`src/rtl/counter_sequencer_pkg.sv`:
```
// Shared definitions for the counter sequencer: FSM state encoding and default widths.
package counter_sequencer_pkg;

  localparam int unsigned DefWidth = 5;
  localparam int unsigned DefRunW  = 4;

  typedef enum logic [1:0] {
    StIdle = 2'b00,
    StLoad = 2'b01,
    StRun  = 2'b10,
    StDone = 2'b11
  } state_e;

endpackage

```
`src/rtl/counter_sequencer_if.sv`:
```
// Command/config and status bundle between a controller and the counter sequencer.
interface counter_sequencer_if
  import counter_sequencer_pkg::*;
#(
  parameter int unsigned WIDTH = DefWidth,
  parameter int unsigned RUNW  = DefRunW
);

  logic             start;
  logic             stop;
  logic             up;
  logic [WIDTH-1:0] load_val;
  logic [WIDTH-1:0] limit;
  logic [RUNW-1:0]  runs;
  logic [WIDTH-1:0] count;
  logic             busy;
  logic             tc;
  logic             done;
  logic [1:0]       state;

  modport master (
    output start, stop, up, load_val, limit, runs,
    input  count, busy, tc, done, state
  );

  modport slave (
    input  start, stop, up, load_val, limit, runs,
    output count, busy, tc, done, state
  );

endinterface

```
`src/rtl/counter_sequencer_mod_counter.sv`:
```
// Synchronous loadable up/down counter, modulo (limit+1).
module mod_counter #(
  parameter int unsigned Width = 5
) (
  input  logic             clk_i,
  input  logic             rst_ni,
  input  logic             ld_i,
  input  logic [Width-1:0] ld_val_i,
  input  logic             en_i,
  input  logic             up_i,
  input  logic [Width-1:0] limit_i,
  output logic [Width-1:0] count_o,
  output logic             wrap_o
);

  logic [Width-1:0] count_q, count_d;

  // Boundary flag for the current direction; caller qualifies it with en_i.
  assign wrap_o = up_i ? (count_q == limit_i) : (count_q == '0);

  always_comb begin
    count_d = count_q;
    if (ld_i) begin
      count_d = ld_val_i;
    end else if (en_i) begin
      if (up_i) begin
        count_d = wrap_o ? '0 : count_q + 1'b1;
      end else begin
        count_d = wrap_o ? limit_i : count_q - 1'b1;
      end
    end
  end

  always_ff @(posedge clk_i) begin
    if (!rst_ni) begin
      count_q <= '0;
    end else begin
      count_q <= count_d;
    end
  end

  assign count_o = count_q;

endmodule

```
`src/rtl/counter_sequencer.sv`:
```
// Start/stop sequencer around mod_counter: latches config, counts wraps, signals done.
module counter_sequencer
  import counter_sequencer_pkg::*;
#(
  parameter int unsigned WIDTH = DefWidth,
  parameter int unsigned RUNW  = DefRunW
) (
  input logic               clk,
  input logic               clear,
  counter_sequencer_if.slave bus
);

  state_e           state_q, state_d;
  logic             up_q;
  logic [WIDTH-1:0] load_q, limit_q;
  logic [RUNW-1:0]  runs_q, wraps_q, wraps_d, wraps_inc;
  logic             tc_q, tc_d;
  logic             capture, ld, en, wrap;
  logic [WIDTH-1:0] ld_val, count;

  assign capture   = (state_q == StIdle) && bus.start && !bus.stop;
  assign wraps_inc = wraps_q + 1'b1;

  // Out-of-range start values snap to the first value of the chosen direction.
  assign ld_val = (load_q > limit_q) ? (up_q ? '0 : limit_q) : load_q;

  always_comb begin
    state_d = state_q;
    wraps_d = wraps_q;
    tc_d    = 1'b0;
    ld      = 1'b0;
    en      = 1'b0;
    unique case (state_q)
      StIdle: begin
        if (capture) begin
          state_d = StLoad;
          wraps_d = '0;
        end
      end
      StLoad: begin
        if (bus.stop) begin
          state_d = StIdle;
        end else begin
          ld      = 1'b1;
          state_d = StRun;
        end
      end
      StRun: begin
        if (bus.stop) begin
          state_d = StIdle;
        end else begin
          en = 1'b1;
          if (wrap) begin
            tc_d = 1'b1;
            if (wraps_q != '1) wraps_d = wraps_inc;
            if ((runs_q != '0) && (wraps_inc == runs_q)) state_d = StDone;
          end
        end
      end
      StDone: state_d = StIdle;
      default: state_d = StIdle;
    endcase
  end

  always_ff @(posedge clk) begin
    if (!clear) begin
      state_q <= StIdle;
      wraps_q <= '0;
      tc_q    <= 1'b0;
      up_q    <= 1'b0;
      load_q  <= '0;
      limit_q <= '0;
      runs_q  <= '0;
    end else begin
      state_q <= state_d;
      wraps_q <= wraps_d;
      tc_q    <= tc_d;
      if (capture) begin
        up_q    <= bus.up;
        load_q  <= bus.load_val;
        limit_q <= bus.limit;
        runs_q  <= bus.runs;
      end
    end
  end

  mod_counter #(
    .Width (WIDTH)
  ) u_mod_counter (
    .clk_i    (clk),
    .rst_ni   (clear),
    .ld_i     (ld),
    .ld_val_i (ld_val),
    .en_i     (en),
    .up_i     (up_q),
    .limit_i  (limit_q),
    .count_o  (count),
    .wrap_o   (wrap)
  );

  assign bus.count = count;
  assign bus.busy  = (state_q == StLoad) || (state_q == StRun);
  assign bus.tc    = tc_q;
  assign bus.done  = (state_q == StDone);
  assign bus.state = state_q;

endmodule

```
`src/flat_wrapper.sv`:
```
// flat-port wrapper written by rule: the top's interface ports become plain ports
module counter_sequencer_flat import counter_sequencer_pkg::*;
#(
  parameter int unsigned WIDTH = DefWidth,
  parameter int unsigned RUNW  = DefRunW
)
  (clk, clear, bus_start, bus_stop, bus_up, bus_load_val, bus_limit, bus_runs, bus_count, bus_busy, bus_tc, bus_done, bus_state);
  counter_sequencer_if #(.WIDTH(WIDTH), .RUNW(RUNW)) bus_i ();
  input logic clk;
  input logic clear;
  input wire logic [$bits(bus_i.start)-1:0] bus_start;
  input wire logic [$bits(bus_i.stop)-1:0] bus_stop;
  input wire logic [$bits(bus_i.up)-1:0] bus_up;
  input wire logic [$bits(bus_i.load_val)-1:0] bus_load_val;
  input wire logic [$bits(bus_i.limit)-1:0] bus_limit;
  input wire logic [$bits(bus_i.runs)-1:0] bus_runs;
  output wire logic [$bits(bus_i.count)-1:0] bus_count;
  output wire logic [$bits(bus_i.busy)-1:0] bus_busy;
  output wire logic [$bits(bus_i.tc)-1:0] bus_tc;
  output wire logic [$bits(bus_i.done)-1:0] bus_done;
  output wire logic [$bits(bus_i.state)-1:0] bus_state;
  assign bus_i.start = bus_start;
  assign bus_i.stop = bus_stop;
  assign bus_i.up = bus_up;
  assign bus_i.load_val = bus_load_val;
  assign bus_i.limit = bus_limit;
  assign bus_i.runs = bus_runs;
  assign bus_count = bus_i.count;
  assign bus_busy = bus_i.busy;
  assign bus_tc = bus_i.tc;
  assign bus_done = bus_i.done;
  assign bus_state = bus_i.state;
  counter_sequencer #(.WIDTH(WIDTH), .RUNW(RUNW)) u_core (.clk(clk), .clear(clear), .bus(bus_i));
endmodule
```
`config.mk`:
```
export PLATFORM = asap7
export DESIGN_NAME = counter_sequencer_flat
export DESIGN_NICKNAME = d
export VERILOG_FILES = /design/src/rtl/counter_sequencer_pkg.sv /design/src/rtl/counter_sequencer_if.sv /design/src/rtl/counter_sequencer_mod_counter.sv /design/src/rtl/counter_sequencer.sv /design/src/flat_wrapper.sv
export SDC_FILE = /design/constraint.sdc
export NUM_CORES = 1
export LEC_CHECK = 0
export ABC_AREA = 1
export ABC_CLOCK_PERIOD_IN_PS = 200
export BUFFER_PORTS_ARGS = -buffer_cell BUFx4_ASAP7_75t_R
export CORE_MARGIN = 2
export CORE_UTILIZATION = 52
export CORNER = BC
export DETAILED_ROUTE_END_ITERATION = 7
export PLACE_DENSITY = 0.81
export SETUP_SLACK_MARGIN = 10.0
export SYNTH_ARGS = -nofsm -noshare
export SYNTH_HDL_FRONTEND = slang
export SYNTH_SLANG_ARGS = --single-unit
```
`constraint.sdc`:
```
# times in ps, capacitances in fF
create_clock -name clk -period 200 [get_ports clk]
set_input_delay 20 -clock clk [delete_from_list [all_inputs] [get_ports clk]]
set_output_delay 20 -clock clk [all_outputs]
set_load 2 [all_outputs]
```
### Word level (Yosys, flattened, before mapping)

Cells that the tools add are included.

* add/sub/neg operators: 3
* $lt $le $gt $ge: 1
* equality and inequality tests: 12
* multiplexer cells: 23
* bitwise operators: 2
* reduce and logical (&&, ||, !) cells: 13

Operator list (number)
* $mux 5: 7
* $mux 4: 4
* $mux 2: 5
* $pmux 2 s4: 1
* $pmux 4 s2: 1
* $add 5x1->5 const B: 1
* $eq 5x5->1: 1
* $gt 5x5->1: 1
* $logic_not 5->1: 1
* $mux 1: 5
* $reduce_and 5->1: 1
* $sub 5x1->5 const B: 1
* $add 4x1->4 const B: 1
* $eq 2x2->1 const B: 2
* $eq 4x4->1: 1
* $ne 2x1->1 const B: 2
* $ne 2x2->1 const B: 2
* $ne 4x4->1 const B: 1
* $reduce_bool 2->1: 2
* $reduce_bool 4->1: 1
* $logic_and 1x1->1: 3
* $ne 3x2->1 const B: 1
* $ne 3x3->1 const B: 1
* $reduce_and 3->1: 1
* 6 further kinds: 7

* bits in registers: 27
* bits of input ports: 19
* output and inout port bits: 10
* logic and storage cells: 62

### Depth between registers and ports, before layout

Gate-level depths: netlist of run 1.

* depth in word-level cells: 7
* mapped depth: 10

### Cells and area by module

Synthesis of run 1 repeated with hierarchy kept, for this count alone.

* cells, all modules: 244
* area, all modules: 29.364 um^2

Modules (own cells, without submodules)
* counter_sequencer: times used 1, cells an instance 166, area each 20.587 um^2, seq. area each 6.415 um^2
* mod_counter: times used 1, cells an instance 78, area each 8.777 um^2, seq. area each 1.458 um^2

### Worst setup path after synthesis of run 1

OpenSTA, ideal clock, no wires.

* path type: register to register
* start: register u_core.state_q[1] (netlist: u_core.bus.state[1])
* end: register u_core.wraps_q[0]
* setup time: 14.0 ps
* arrival: 171.9 ps
* required time: 186.0 ps
* path slack: 14.1 ps
* stages on the path, launching flop included: 8
* cells stage by stage: DFFHQNx1 > INVx2 > AND3x1 > INVx1 > AOI21x1 > AND3x1 > OAI21x1 > AOI21x1

* cells in the longest elaborated chain, start to end: 5
* elaborated cells between the ends (all ways): 11
* those cells by class: 5 x eq/ne; 1 x mux; 5 x reduce/logical

RTL lines
* start: declaration: line counter_sequencer.sv:13 `state_e state_q, state_d;`
* start signal: assignment: line counter_sequencer.sv:67 `state_q <= StIdle;`
* start signal: assignment: line counter_sequencer.sv:75 `state_q <= state_d;`
* $logic_not 2->1: line counter_sequencer.sv:21, counter_sequencer.sv:33
* $logic_and 1x1->1 (2 in a row): line counter_sequencer.sv:21 `assign capture = (state_q == StIdle) && bus.start && !bus.stop;`
* $ne 2x1->1 (no line)
* $reduce_and 5->1 (no line)
* end signal: assignment: line counter_sequencer.sv:76 `wraps_q <= wraps_d;`
* end: declaration: line counter_sequencer.sv:16 `logic [RUNW-1:0] runs_q, wraps_q, wraps_d, wraps_inc;`

Several ways; a longest one is shown, not always the timed one.
A chain may end at the register's enable or synchronous reset.

### Final worst setup path of run 1

* start: register u_core.limit_q[0]
* end: register u_core.u_mod_counter.count_q[2] (netlist: u_core.u_mod_counter.count_o[2])

* cells in the longest elaborated chain, start to end: 6
* elaborated cells between the ends (all ways): 9
* those cells by class: 1 x order compare; 1 x eq/ne; 7 x mux

RTL lines
* start: declaration: line counter_sequencer.sv:15 `logic [WIDTH-1:0] load_q, limit_q;`
* start signal: assignment: line counter_sequencer.sv:81 `limit_q <= bus.limit;`
* $eq 5x5->1: line counter_sequencer_mod_counter.sv:19 `assign wrap_o = up_i ? (count_q == limit_i) : (count_q == '0);`
* $mux 1: line counter_sequencer_mod_counter.sv:19
* $mux 5 (on tied branches): line counter_sequencer_mod_counter.sv:29, counter_sequencer_mod_counter.sv:27
* $mux 5: line counter_sequencer_mod_counter.sv:26 `if (up_i) begin`
* $mux 5: line counter_sequencer_mod_counter.sv:25 `end else if (en_i) begin`
* $mux 5 (*): line counter_sequencer_mod_counter.sv:23 `if (ld_i) begin`
* end signal: assignment: line counter_sequencer_mod_counter.sv:38 `count_q <= count_d;`
* end: declaration: line counter_sequencer_mod_counter.sv:16 `logic [Width-1:0] count_q, count_d;`

Every way passes the cells marked *; elsewhere a longest branch is shown, timed or not. The select of a mux whose other input is x is not followed.

==> impl_metrics.py, run 1 <==
metrics = {
    "synthesis": {
        "async_flop_share_pct": 0,
        "synth_area_per_cell_um2": 0.121,
        "synth_seq_cells": 27,
        "syn_inst": 238,
        "ys_types": 29,
        "synth_warnings": 1,
        "synth_top_area_share_pct": 27.2,
        "syn_area_um2": 28.9,
        "syn_nets": 257,
        "ys.flop_type": "DFFHQNx1",
        "seq_area_frac_synth_pct": 27.2,
        "synth_area_leaders": "DFFHQNx1 27%, AOI21x1 9.7%, NAND2x1 8.5%, NOR2x1 7.3%, OA21x2 7.1%",
        "synth_top_area_cell": "DFFHQNx1",
    },
    "hold_path": {
        "hold_path_class": "input pin to flop",
        "worstHoldPathCells": 2,
    },
    "routing": {
        "postRouteAntennaNets": 0,
        "routed_via_density": 6.23,
        "wl_m4_um": 51,
        "vias": 2168,
        "wl_m2_um": 223,
        "routed_wl_um": 569,
        "avgRoutedWirePerCell_um": 1.64,
        "drc": 0,
        "drt_first_pass_iters": 2,
        "m3WireLength_um": 279,
        "drtIter0Drc": 28,
    },
    "floorplan": {
        "num_rows": 27,
        "start_util_pct": 53.6,
        "top_level_ports": 29,
        "core_um2": 53.9,
        "die-area_um2": 131,
        "dieWidth_um": 11.5,
        "die_y_um": 11.5,
    },
    "clocking": {
        "cts_root_buf": "BUFx2",
        "cts_made_buffers": 3,
        "path_clk_slew_ps": 39,
        "cts.sink_count": 27,
        "cts_tree": "done",
        "worstSkewPairLatency_ps": 41,
        "clk_path_buf_depth": 2,
        "ctsHtreeMaxLevel": 1,
    },
    "finish": {
        "fin_cells": 348,
        "syn_to_final_growth_pct": 25.1,
        "drive_gt1_share_pct": 44.9,
        "n_antenna_cell": 0,
        "nets": 314,
    },
    "status": {
        "status": "finished clean",
    },
    "power_and_ir_drop": {
        "vdd_drop_max_v": 0.00659,
        "leakage_nw": 24.8,
        "p_per_area_nw_per_um2": 19100,
        "p_total_mw": 0.690,
    },
    "placed_design": {
        "place_ws_ps": 5.42,
        "numPlacedInstances": 323,
        "hpwlAfterDp_um": 442,
        "gp_congestion": 0.572,
        "portBuffers": 28,
    },
    "global_route": {
        "globalRouteTotalUtil_pct": 5.27,
        "grt_pass1_wl_um": 935,
        "grt_max_degree": 22,
        "overflow": 0,
        "grt_pass1_vias": 2032,
    },
    "worst_setup_path": {
        "rrSetupSlack_ps": 12,
        "endpoint_kind": "flop",
        "critPathRequiredTime_ps": 231,
        "critical_path_arrival_ps": 219,
        "criticalPathCategory": "flop to flop",
        "rr_worst_depth": 9,
        "setup.worst_path.start_class": "flop",
        "worstPathMaxFanout": 5,
    },
    "timing": {
        "layout_setup_ws_ps": 12.2,
        "fin_skew_ps": 4.79,
        "tightest_slew_ps": 61.4,
        "relSlewSlack_pct": 80.8,
        "min_period_ps": 188,
        "tns_ps": 0,
        "setup_violations": 0,
        "report.final.slew_viol_count": 0,
        "rsz0062_at_grt": "yes",
        "hold_viol": 0,
        "clock.fmax_mhz": 5320,
        "min_period_over_period_pct": 93.9,
    },
    "run": {
        "max_cap_viol_count": 0,
    },
}
## power breakdown
| group | switching [mW] | internal (mW) | leakage (nW) | total [mW] |
|---|---|---|---|---|
| combinational | 0.145 | 0.141 | 19.6 | 0.287 |
| clock | 0.0718 | 0.0877 | 0.587 | 0.160 |
| sequential | 0.0191 | 0.225 | 4.67 | 0.244 |
## per-layer routing
metal	track usage [%]	vias up	part of all wire (%)
M1	-	880	-
M2	11.8	1163	39
M3	11.0	110	49
M4	1.19	15	9.0
M5	1.41	0	2.6
M6	0	0	0
M7	0	-	0
## registers in the layout, indices dropped and copies added, names as in the netlist
name and count:
u_core.runs_q 4, u_core.wraps_q 4, u_core.bus.tc 1, u_core.bus.state 2
u_core.limit_q 5, u_core.load_q 5, u_core.up_q 1, u_core.u_mod_counter.count_o 5
## layout by cell type, fill, tap and decap left out, types with 3 or more instances in the layout
cell type,Yosys,routed
AND2x2,5,5
AND3x1,10,9
AO21x1,9,9
AOI21x1,24,24
BUFx2,6,12
BUFx3,1,26
BUFx4,0,28
DFFHQNx1,27,21
DFFHQNx2,0,6
INVx1,28,28
NAND2x1,28,27
NAND2x2,2,3
NOR2x1,24,23
OA211x2,6,6
OA21x2,20,20
OAI21x1,12,12
XNOR2x2,5,5
XOR2x2,12,12
## cell usage after synthesis (3+ instances only)
library cell  number
AO21x1             9
BUFx2              6
OA211x2            6
INVx1             28
DFFHQNx1          27
AOI21x1           24
OAI21x1           12
XOR2x2            12
AND2x2             5
NAND2x1           28
NOR2x1            24
BUFx6f             3
XNOR2x2            5
AND3x1            10
OA21x2            20
## area by class of cell
class	count	area [um2]
Inverter	31	1.43
Multi-Input combinational cell	169	18.7
Fill cell	275	17.8
Sequential cell	27	7.96
Clock buffer	4	0.656
Tap cell	54	1.57
Timing Repair Buffer	63	5.79
## kinds of logic (layout without fill, tap and decap cells)
logic type | Yosys count | in the layout | share of synthesized area, %
simple gates | 75 | 75 | 24.5
flops | 27 | 27 | 27.2
compound gates | 75 | 75 | 29.0
buf+inv | 42 | 98 | 8.68
xor+xnor | 19 | 19 | 10.6
## critical path: stages, from the launching register on
cell	delay, ps
DFFHQNx1	60
XNOR2x1	23
NAND2x1	12
NOR2x1	11
AOI21x1	15
NOR2x2	15
BUFx3	17
OAI21x1	6
AOI21x1	10
AOI21x1	9
## stage by stage
step / util (%) / cell area [um2] / hold slack [ps]
finish: 67.0 / 36.2 / 1.96
global route: 67.0 / 36.2 / 0.323
CTS: 65.5 / 35.3 / 2.45
detailed placement: 62.1 / 33.5 / 42.6
global placement: 62.1 / 33.5 / 42.4
floorplan: - / 28.9 / 25.6
## path summary, 6_finish.rpt
path,to,start
worst max-delay path,u_core.u_mod_counter.count_o[2]$_SDFFE_PN0P_,u_core.limit_q[0]$_SDFFE_PN0P_
worst min-delay path,u_core.load_q[4]$_SDFFE_PN0P_,bus_load_val[4]
worst max register to register,u_core.u_mod_counter.count_o[2]$_SDFFE_PN0P_,u_core.limit_q[0]$_SDFFE_PN0P_
worst min register to register,u_core.wraps_q[2]$_SDFFE_PN0P_,u_core.wraps_q[2]$_SDFFE_PN0P_
## what timing repair did
item	CTS	global route
pin swaps	1	9
endpoints found under the hold margin	9	0
hold buffers	9	0
resized for setup	5	5
endpoints found under the setup margin	4	14
setup buffers	5	7
Power figures use the tool's default switching activity.
==> run 2: changes to the inputs <==
--- a/config.mk
+++ b/config.mk
@@ -6,14 +6,15 @@
 export NUM_CORES = 1
 export LEC_CHECK = 0
 export ABC_AREA = 1
-export ABC_CLOCK_PERIOD_IN_PS = 200
+export ABC_CLOCK_PERIOD_IN_PS = 230
 export BUFFER_PORTS_ARGS = -buffer_cell BUFx4_ASAP7_75t_R
 export CORE_MARGIN = 2
 export CORE_UTILIZATION = 52
 export CORNER = BC
 export DETAILED_ROUTE_END_ITERATION = 7
-export PLACE_DENSITY = 0.81
+export PLACE_DENSITY = 0.79
 export SETUP_SLACK_MARGIN = 10.0
+export SLEW_MARGIN = 20
 export SYNTH_ARGS = -nofsm -noshare
 export SYNTH_HDL_FRONTEND = slang
 export SYNTH_SLANG_ARGS = --single-unit
==> constraint.sdc (replaced) <==
# times in ps, capacitances in fF
create_clock -name clk -period 230 [get_ports clk]
set_input_delay 23 -clock clk [delete_from_list [all_inputs] [get_ports clk]]
set_output_delay 23 -clock clk [all_outputs]
set_load 2 [all_outputs]
==> run 2 against run 1 <==
  * Non-clock buffer count fell by 21
  * Largest cell class unchanged
  * Sequential power fell by 12%
  * Global-route usage fell by 0.51 points
  * Power fell by 18%
  * Critical path type unchanged
==> impl_metrics.py, run 2 (synthesis gave the netlist of run 1 again) <==
metrics = {
    "floorplan": {
        "start_util_pct": 53.6,
        "top_level_ports": 29,
        "num_rows": 27,
        "die_y_um": 11.5,
        "core_um2": 53.9,
        "dieWidth_um": 11.5,
        "die-area_um2": 131,
    },
    "worst_setup_path": {
        "critPathRequiredTime_ps": 257,
        "setup.worst_path.start_class": "flop",
        "endpoint_kind": "flop",
        "criticalPathCategory": "flop to flop",
        "worstPathMaxFanout": 7,
        "critical_path_arrival_ps": 236,
    },
    "timing": {
        "tns_ps": 0,
        "hold_viol": 0,
        "tightest_slew_ps": 88.4,
        "clock.fmax_mhz": 4780,
        "setup_violations": 0,
        "min_period_over_period_pct": 90.9,
        "relSlewSlack_pct": 72.4,
        "rsz0062_at_grt": "no",
        "layout_setup_ws_ps": 20.9,
        "report.final.slew_viol_count": 0,
        "timing.hold.ws_ps": 5.78,
        "fin_skew_ps": 4.23,
        "min_period_ps": 209,
    },
    "clocking": {
        "cts_made_buffers": 3,
        "ctsHtreeMaxLevel": 1,
        "cts.sink_count": 27,
        "cts_tree": "done",
        "path_clk_slew_ps": 37,
        "cts_root_buf": "BUFx2",
        "worstSkewPairLatency_ps": 39,
        "clk_path_buf_depth": 2,
        "cts_setup_buffers": 0,
    },
    "finish": {
        "fin_cells": 327,
        "n_antenna_cell": 0,
        "fin_area_um2": 34.0,
        "fin_util_pct": 63.1,
        "multi_input_area_um2": 18.5,
        "nets": 293,
        "n_fill_cell": 301,
        "drive_gt1_share_pct": 37.7,
        "syn_to_final_growth_pct": 17.7,
        "layout_common_cells": "28 x INVx1, 28 x NAND2x1, 28 x BUFx4",
        "seq_area_um2": 7.89,
    },
    "routing": {
        "drt_first_pass_iters": 5,
        "postRouteAntennaNets": 0,
        "drc": 0,
        "drtIter0Drc": 18,
        "avgRoutedWirePerCell_um": 1.58,
        "vias": 2005,
        "routed_via_density": 6.13,
        "routed_wl_um": 517,
    },
    "placed_design": {
        "placed_area_um2": 32.7,
        "numPlacedInstances": 314,
        "place_ws_ps": 25.3,
        "hpwlAfterDp_um": 415,
        "portBuffers": 28,
        "gp_congestion": 0.564,
    },
    "global_route": {
        "globalRouteTotalUtil_pct": 4.76,
        "overflow": 0,
        "grt_max_degree": 18,
        "grt_pass1_wl_um": 848,
        "grt_pass1_vias": 1809,
    },
    "run": {
        "max_cap_viol_count": 0,
    },
    "power_and_ir_drop": {
        "leakage_nw": 22.0,
        "vdd_drop_max_v": 0.00547,
        "p_per_area_nw_per_um2": 16700,
        "p_total_mw": 0.568,
    },
    "status": {
        "status": "finished clean",
    },
    "hold_path": {
        "hold_path_class": "input pin to flop",
    },
}
## run 2: worst paths after layout
path	start	to	slack [ps]	depth (start not counted)
worst max-delay path	u_core.u_mod_counter.count_o[1]$_SDFFE_PN0P_	u_core.wraps_q[2]$_SDFFE_PN0P_	21	8
worst max register to register	u_core.u_mod_counter.count_o[1]$_SDFFE_PN0P_	u_core.wraps_q[2]$_SDFFE_PN0P_	21	8
worst min register to register	u_core.wraps_q[2]$_SDFFE_PN0P_	u_core.wraps_q[2]$_SDFFE_PN0P_	56	3
worst min-delay path	bus_limit[0]	u_core.limit_q[0]$_SDFFE_PN0P_	6	2
## run 2: cell type report
cell class                 instances  area share, %
clock buffer                       4           1.93
inverter                          31           4.20
multi-input combinational        169           54.4
sequential                        27           23.2
tap                               54           4.63
timing repair buffer              42           11.6
## run 2: critical path, stage by stage, from the launching register on
cell and delay [ps]:
DFFHQNx2 60, AND3x4 29, NAND2x2 11, OAI21x1 21, INVx4 13, NOR2x2 16, AOI21x1 23, NAND2x1 12
AOI21x1 9
## run 2: what timing repair did
action,4_1_cts,5_1_grt
hold buffers,2,7
setup endpoints to repair,0,1
hold endpoints to repair,2,7
resized for setup,0,1
## run 2: metal layers
metal / wire [um] / track usage [%]
M7: 0 / 0
M4: 36 / 1.37
M2: 226 / 11.3
M5: 18 / 1.63
M3: 235 / 8.81
M6: 0 / 0
## run 2: power by group
part / internal, mW / leakage, nW / switching [mW]
clock: 0.0761 / 0.587 / 0.0579
sequential: 0.194 / 4.45 / 0.0193
combinational: 0.104 / 17.0 / 0.116
total: 0.374 / 22.0 / 0.194
==> run 3: changes to the inputs <==
--- a/config.mk
+++ b/config.mk
@@ -8,13 +8,13 @@
 export ABC_AREA = 1
 export ABC_CLOCK_PERIOD_IN_PS = 230
 export BUFFER_PORTS_ARGS = -buffer_cell BUFx4_ASAP7_75t_R
-export CORE_MARGIN = 2
+export CORE_MARGIN = 0.5
 export CORE_UTILIZATION = 52
 export CORNER = BC
+export CTS_CLUSTER_SIZE = 12
 export DETAILED_ROUTE_END_ITERATION = 7
 export PLACE_DENSITY = 0.79
 export SETUP_SLACK_MARGIN = 10.0
-export SLEW_MARGIN = 20
 export SYNTH_ARGS = -nofsm -noshare
 export SYNTH_HDL_FRONTEND = slang
 export SYNTH_SLANG_ARGS = --single-unit
==> run 3 against run 2 <==
  * Sequential power hardly changed
  * Count of clock-buffer cells in the layout unchanged
  * Worst hold slack worse by 0.45 ps
  * Utilization shrank 0.16 points
  * Clock power about the same
  * Flip-flop and latch count is the same
  * Setup slack got worse by 1.1 ps
  * Combinational power about the same
  * Critical endpoint is now u_core.wraps_q[0]$_SDFFE_PN0P_
  * Largest cell class unchanged
==> impl_metrics.py, run 3 (synthesis gave the netlist of run 1 again) <==
metrics = {
    "power_and_ir_drop": {
        "p_per_area_nw_per_um2": 16800,
        "leakage_nw": 21.9,
        "vdd_drop_max_v": 0.00680,
    },
    "routing": {
        "routed_via_density": 6.24,
        "drc": 0,
        "avgRoutedWirePerCell_um": 1.50,
        "drtIter0Drc": 35,
        "drt_first_pass_iters": 2,
        "routed_wl_um": 490,
        "postRouteAntennaNets": 0,
        "vias": 2033,
    },
    "timing": {
        "tightest_slew_ps": 86.3,
        "report.final.slew_viol_count": 0,
        "clock.fmax_mhz": 4760,
        "min_period_over_period_pct": 91.4,
        "relSlewSlack_pct": 73.0,
        "setup_violations": 0,
        "hold_viol": 0,
        "min_period_ps": 210,
        "rsz0062_at_grt": "no",
        "tns_ps": 0,
        "fin_skew_ps": 3.85,
    },
    "status": {
        "status": "finished clean",
    },
    "worst_setup_path": {
        "regToRegStartpoint": "u_core.u_mod_counter.count_o[1]$_SDFFE_PN0P_",
        "worstPathMaxFanout": 7,
        "criticalPathCategory": "flop to flop",
        "critical_path_arrival_ps": 238,
        "setup.worst_path.start_class": "flop",
        "cp-startpoint": "u_core.u_mod_counter.count_o[1]$_SDFFE_PN0P_",
        "rrSetupSlack_ps": 20,
        "critPathRequiredTime_ps": 258,
        "endpoint_kind": "flop",
    },
    "floorplan": {
        "start_util_pct": 53.6,
        "core_um2": 53.9,
        "die_y_um": 8.45,
        "num_rows": 27,
        "dieWidth_um": 8.45,
        "die-area_um2": 71.5,
        "top_level_ports": 29,
    },
    "finish": {
        "syn_to_final_growth_pct": 17.4,
        "n_fill_cell": 295,
        "seq_area_um2": 7.89,
        "layout_common_cells": "28 x INVx1, 28 x NAND2x1, 28 x BUFx4",
        "fin_cells": 326,
        "multi_input_area_um2": 18.5,
        "nets": 292,
        "fin_util_pct": 62.9,
        "n_antenna_cell": 0,
        "drive_gt1_share_pct": 37.5,
    },
    "hold_path": {
        "hold_path_class": "input pin to flop",
        "worstHoldStart": "bus_limit[0]",
    },
    "global_route": {
        "grt_pass1_vias": 1879,
        "grt_max_degree": 22,
        "globalRouteTotalUtil_pct": 9.29,
        "grt_pass1_wl_um": 823,
        "overflow": 0,
    },
    "placed_design": {
        "gp_congestion": 0.543,
        "portBuffers": 28,
        "numPlacedInstances": 313,
        "hpwlAfterDp_um": 382,
    },
    "clocking": {
        "cts_made_buffers": 3,
        "cts_root_buf": "BUFx2",
        "ctsHtreeMaxLevel": 1,
        "worstSkewPairLatency_ps": 40,
        "clk_path_buf_depth": 2,
        "cts_setup_buffers": 0,
        "path_clk_slew_ps": 37,
        "cts.sink_count": 27,
        "cts_tree": "done",
    },
    "run": {
        "max_cap_viol_count": 0,
    },
}
-- run 3: cell type report --
type | count | area share [%]
clock buffer | 4 | 1.93
tap | 54 | 4.64
timing repair buffer | 41 | 11.4
sequential | 27 | 23.2
multi-input combinational | 169 | 54.6
inverter | 31 | 4.21
-- run 3: per-layer routing --
metal / wire [um] / up-vias / track usage [%]
M5: 12 / 0 / 2.01
M3: 235 / 97 / 18.0
M7: 0 / - / 0
M1: - / 836 / -
M6: 0 / 0 / 0
M4: 34 / 16 / 1.62
M2: 207 / 1084 / 23.3
-- run 3: repair_timing --
action | CTS | global route
endpoints found under the setup margin | 0 | 4
hold endpoints to repair | 2 | 7
resized for setup | 0 | 1
hold buffers | 2 | 7
-- run 3: worst max-delay path, stage by stage, from the launching register on --
cell and delay (ps):
DFFHQNx2 61, AND3x4 29, NAND2x2 11, OAI21x1 22, INVx4 13, NOR2x2 16
AOI21x1 23, NAND2x1 12, AOI21x1 9
-- run 3: final timing paths --
| check | endpoint | cells after the start |
|---|---|---|
| setup / recovery | u_core.wraps_q[0]$_SDFFE_PN0P_ | 8 |
| hold / removal | u_core.limit_q[0]$_SDFFE_PN0P_ | 2 |
| setup reg to reg | u_core.wraps_q[0]$_SDFFE_PN0P_ | 8 |
| hold reg to reg | u_core.wraps_q[2]$_SDFFE_PN0P_ | 3 |
-- run 3: power by group --
| group | switching (mW) | internal [mW] | leakage [nW] |
|---|---|---|---|
| clock | 0.0597 | 0.0762 | 0.587 |
| sequential | 0.0194 | 0.194 | 4.45 |
| combinational | 0.117 | 0.103 | 16.9 |
-- run 3: metrics by stage --
stage	power, mW	setup slack [ps]	hold WS [ps]	instance area (um2)
floorplan	0.406	44.1	28.6	28.9
global placement	0.436	25.2	45.4	32.6
detailed placement	0.437	24.8	45.6	32.6
CTS	0.569	17.3	0.108	33.4
global route	0.586	13.0	3.77	33.9
finish	0.571	19.7	5.32	33.9
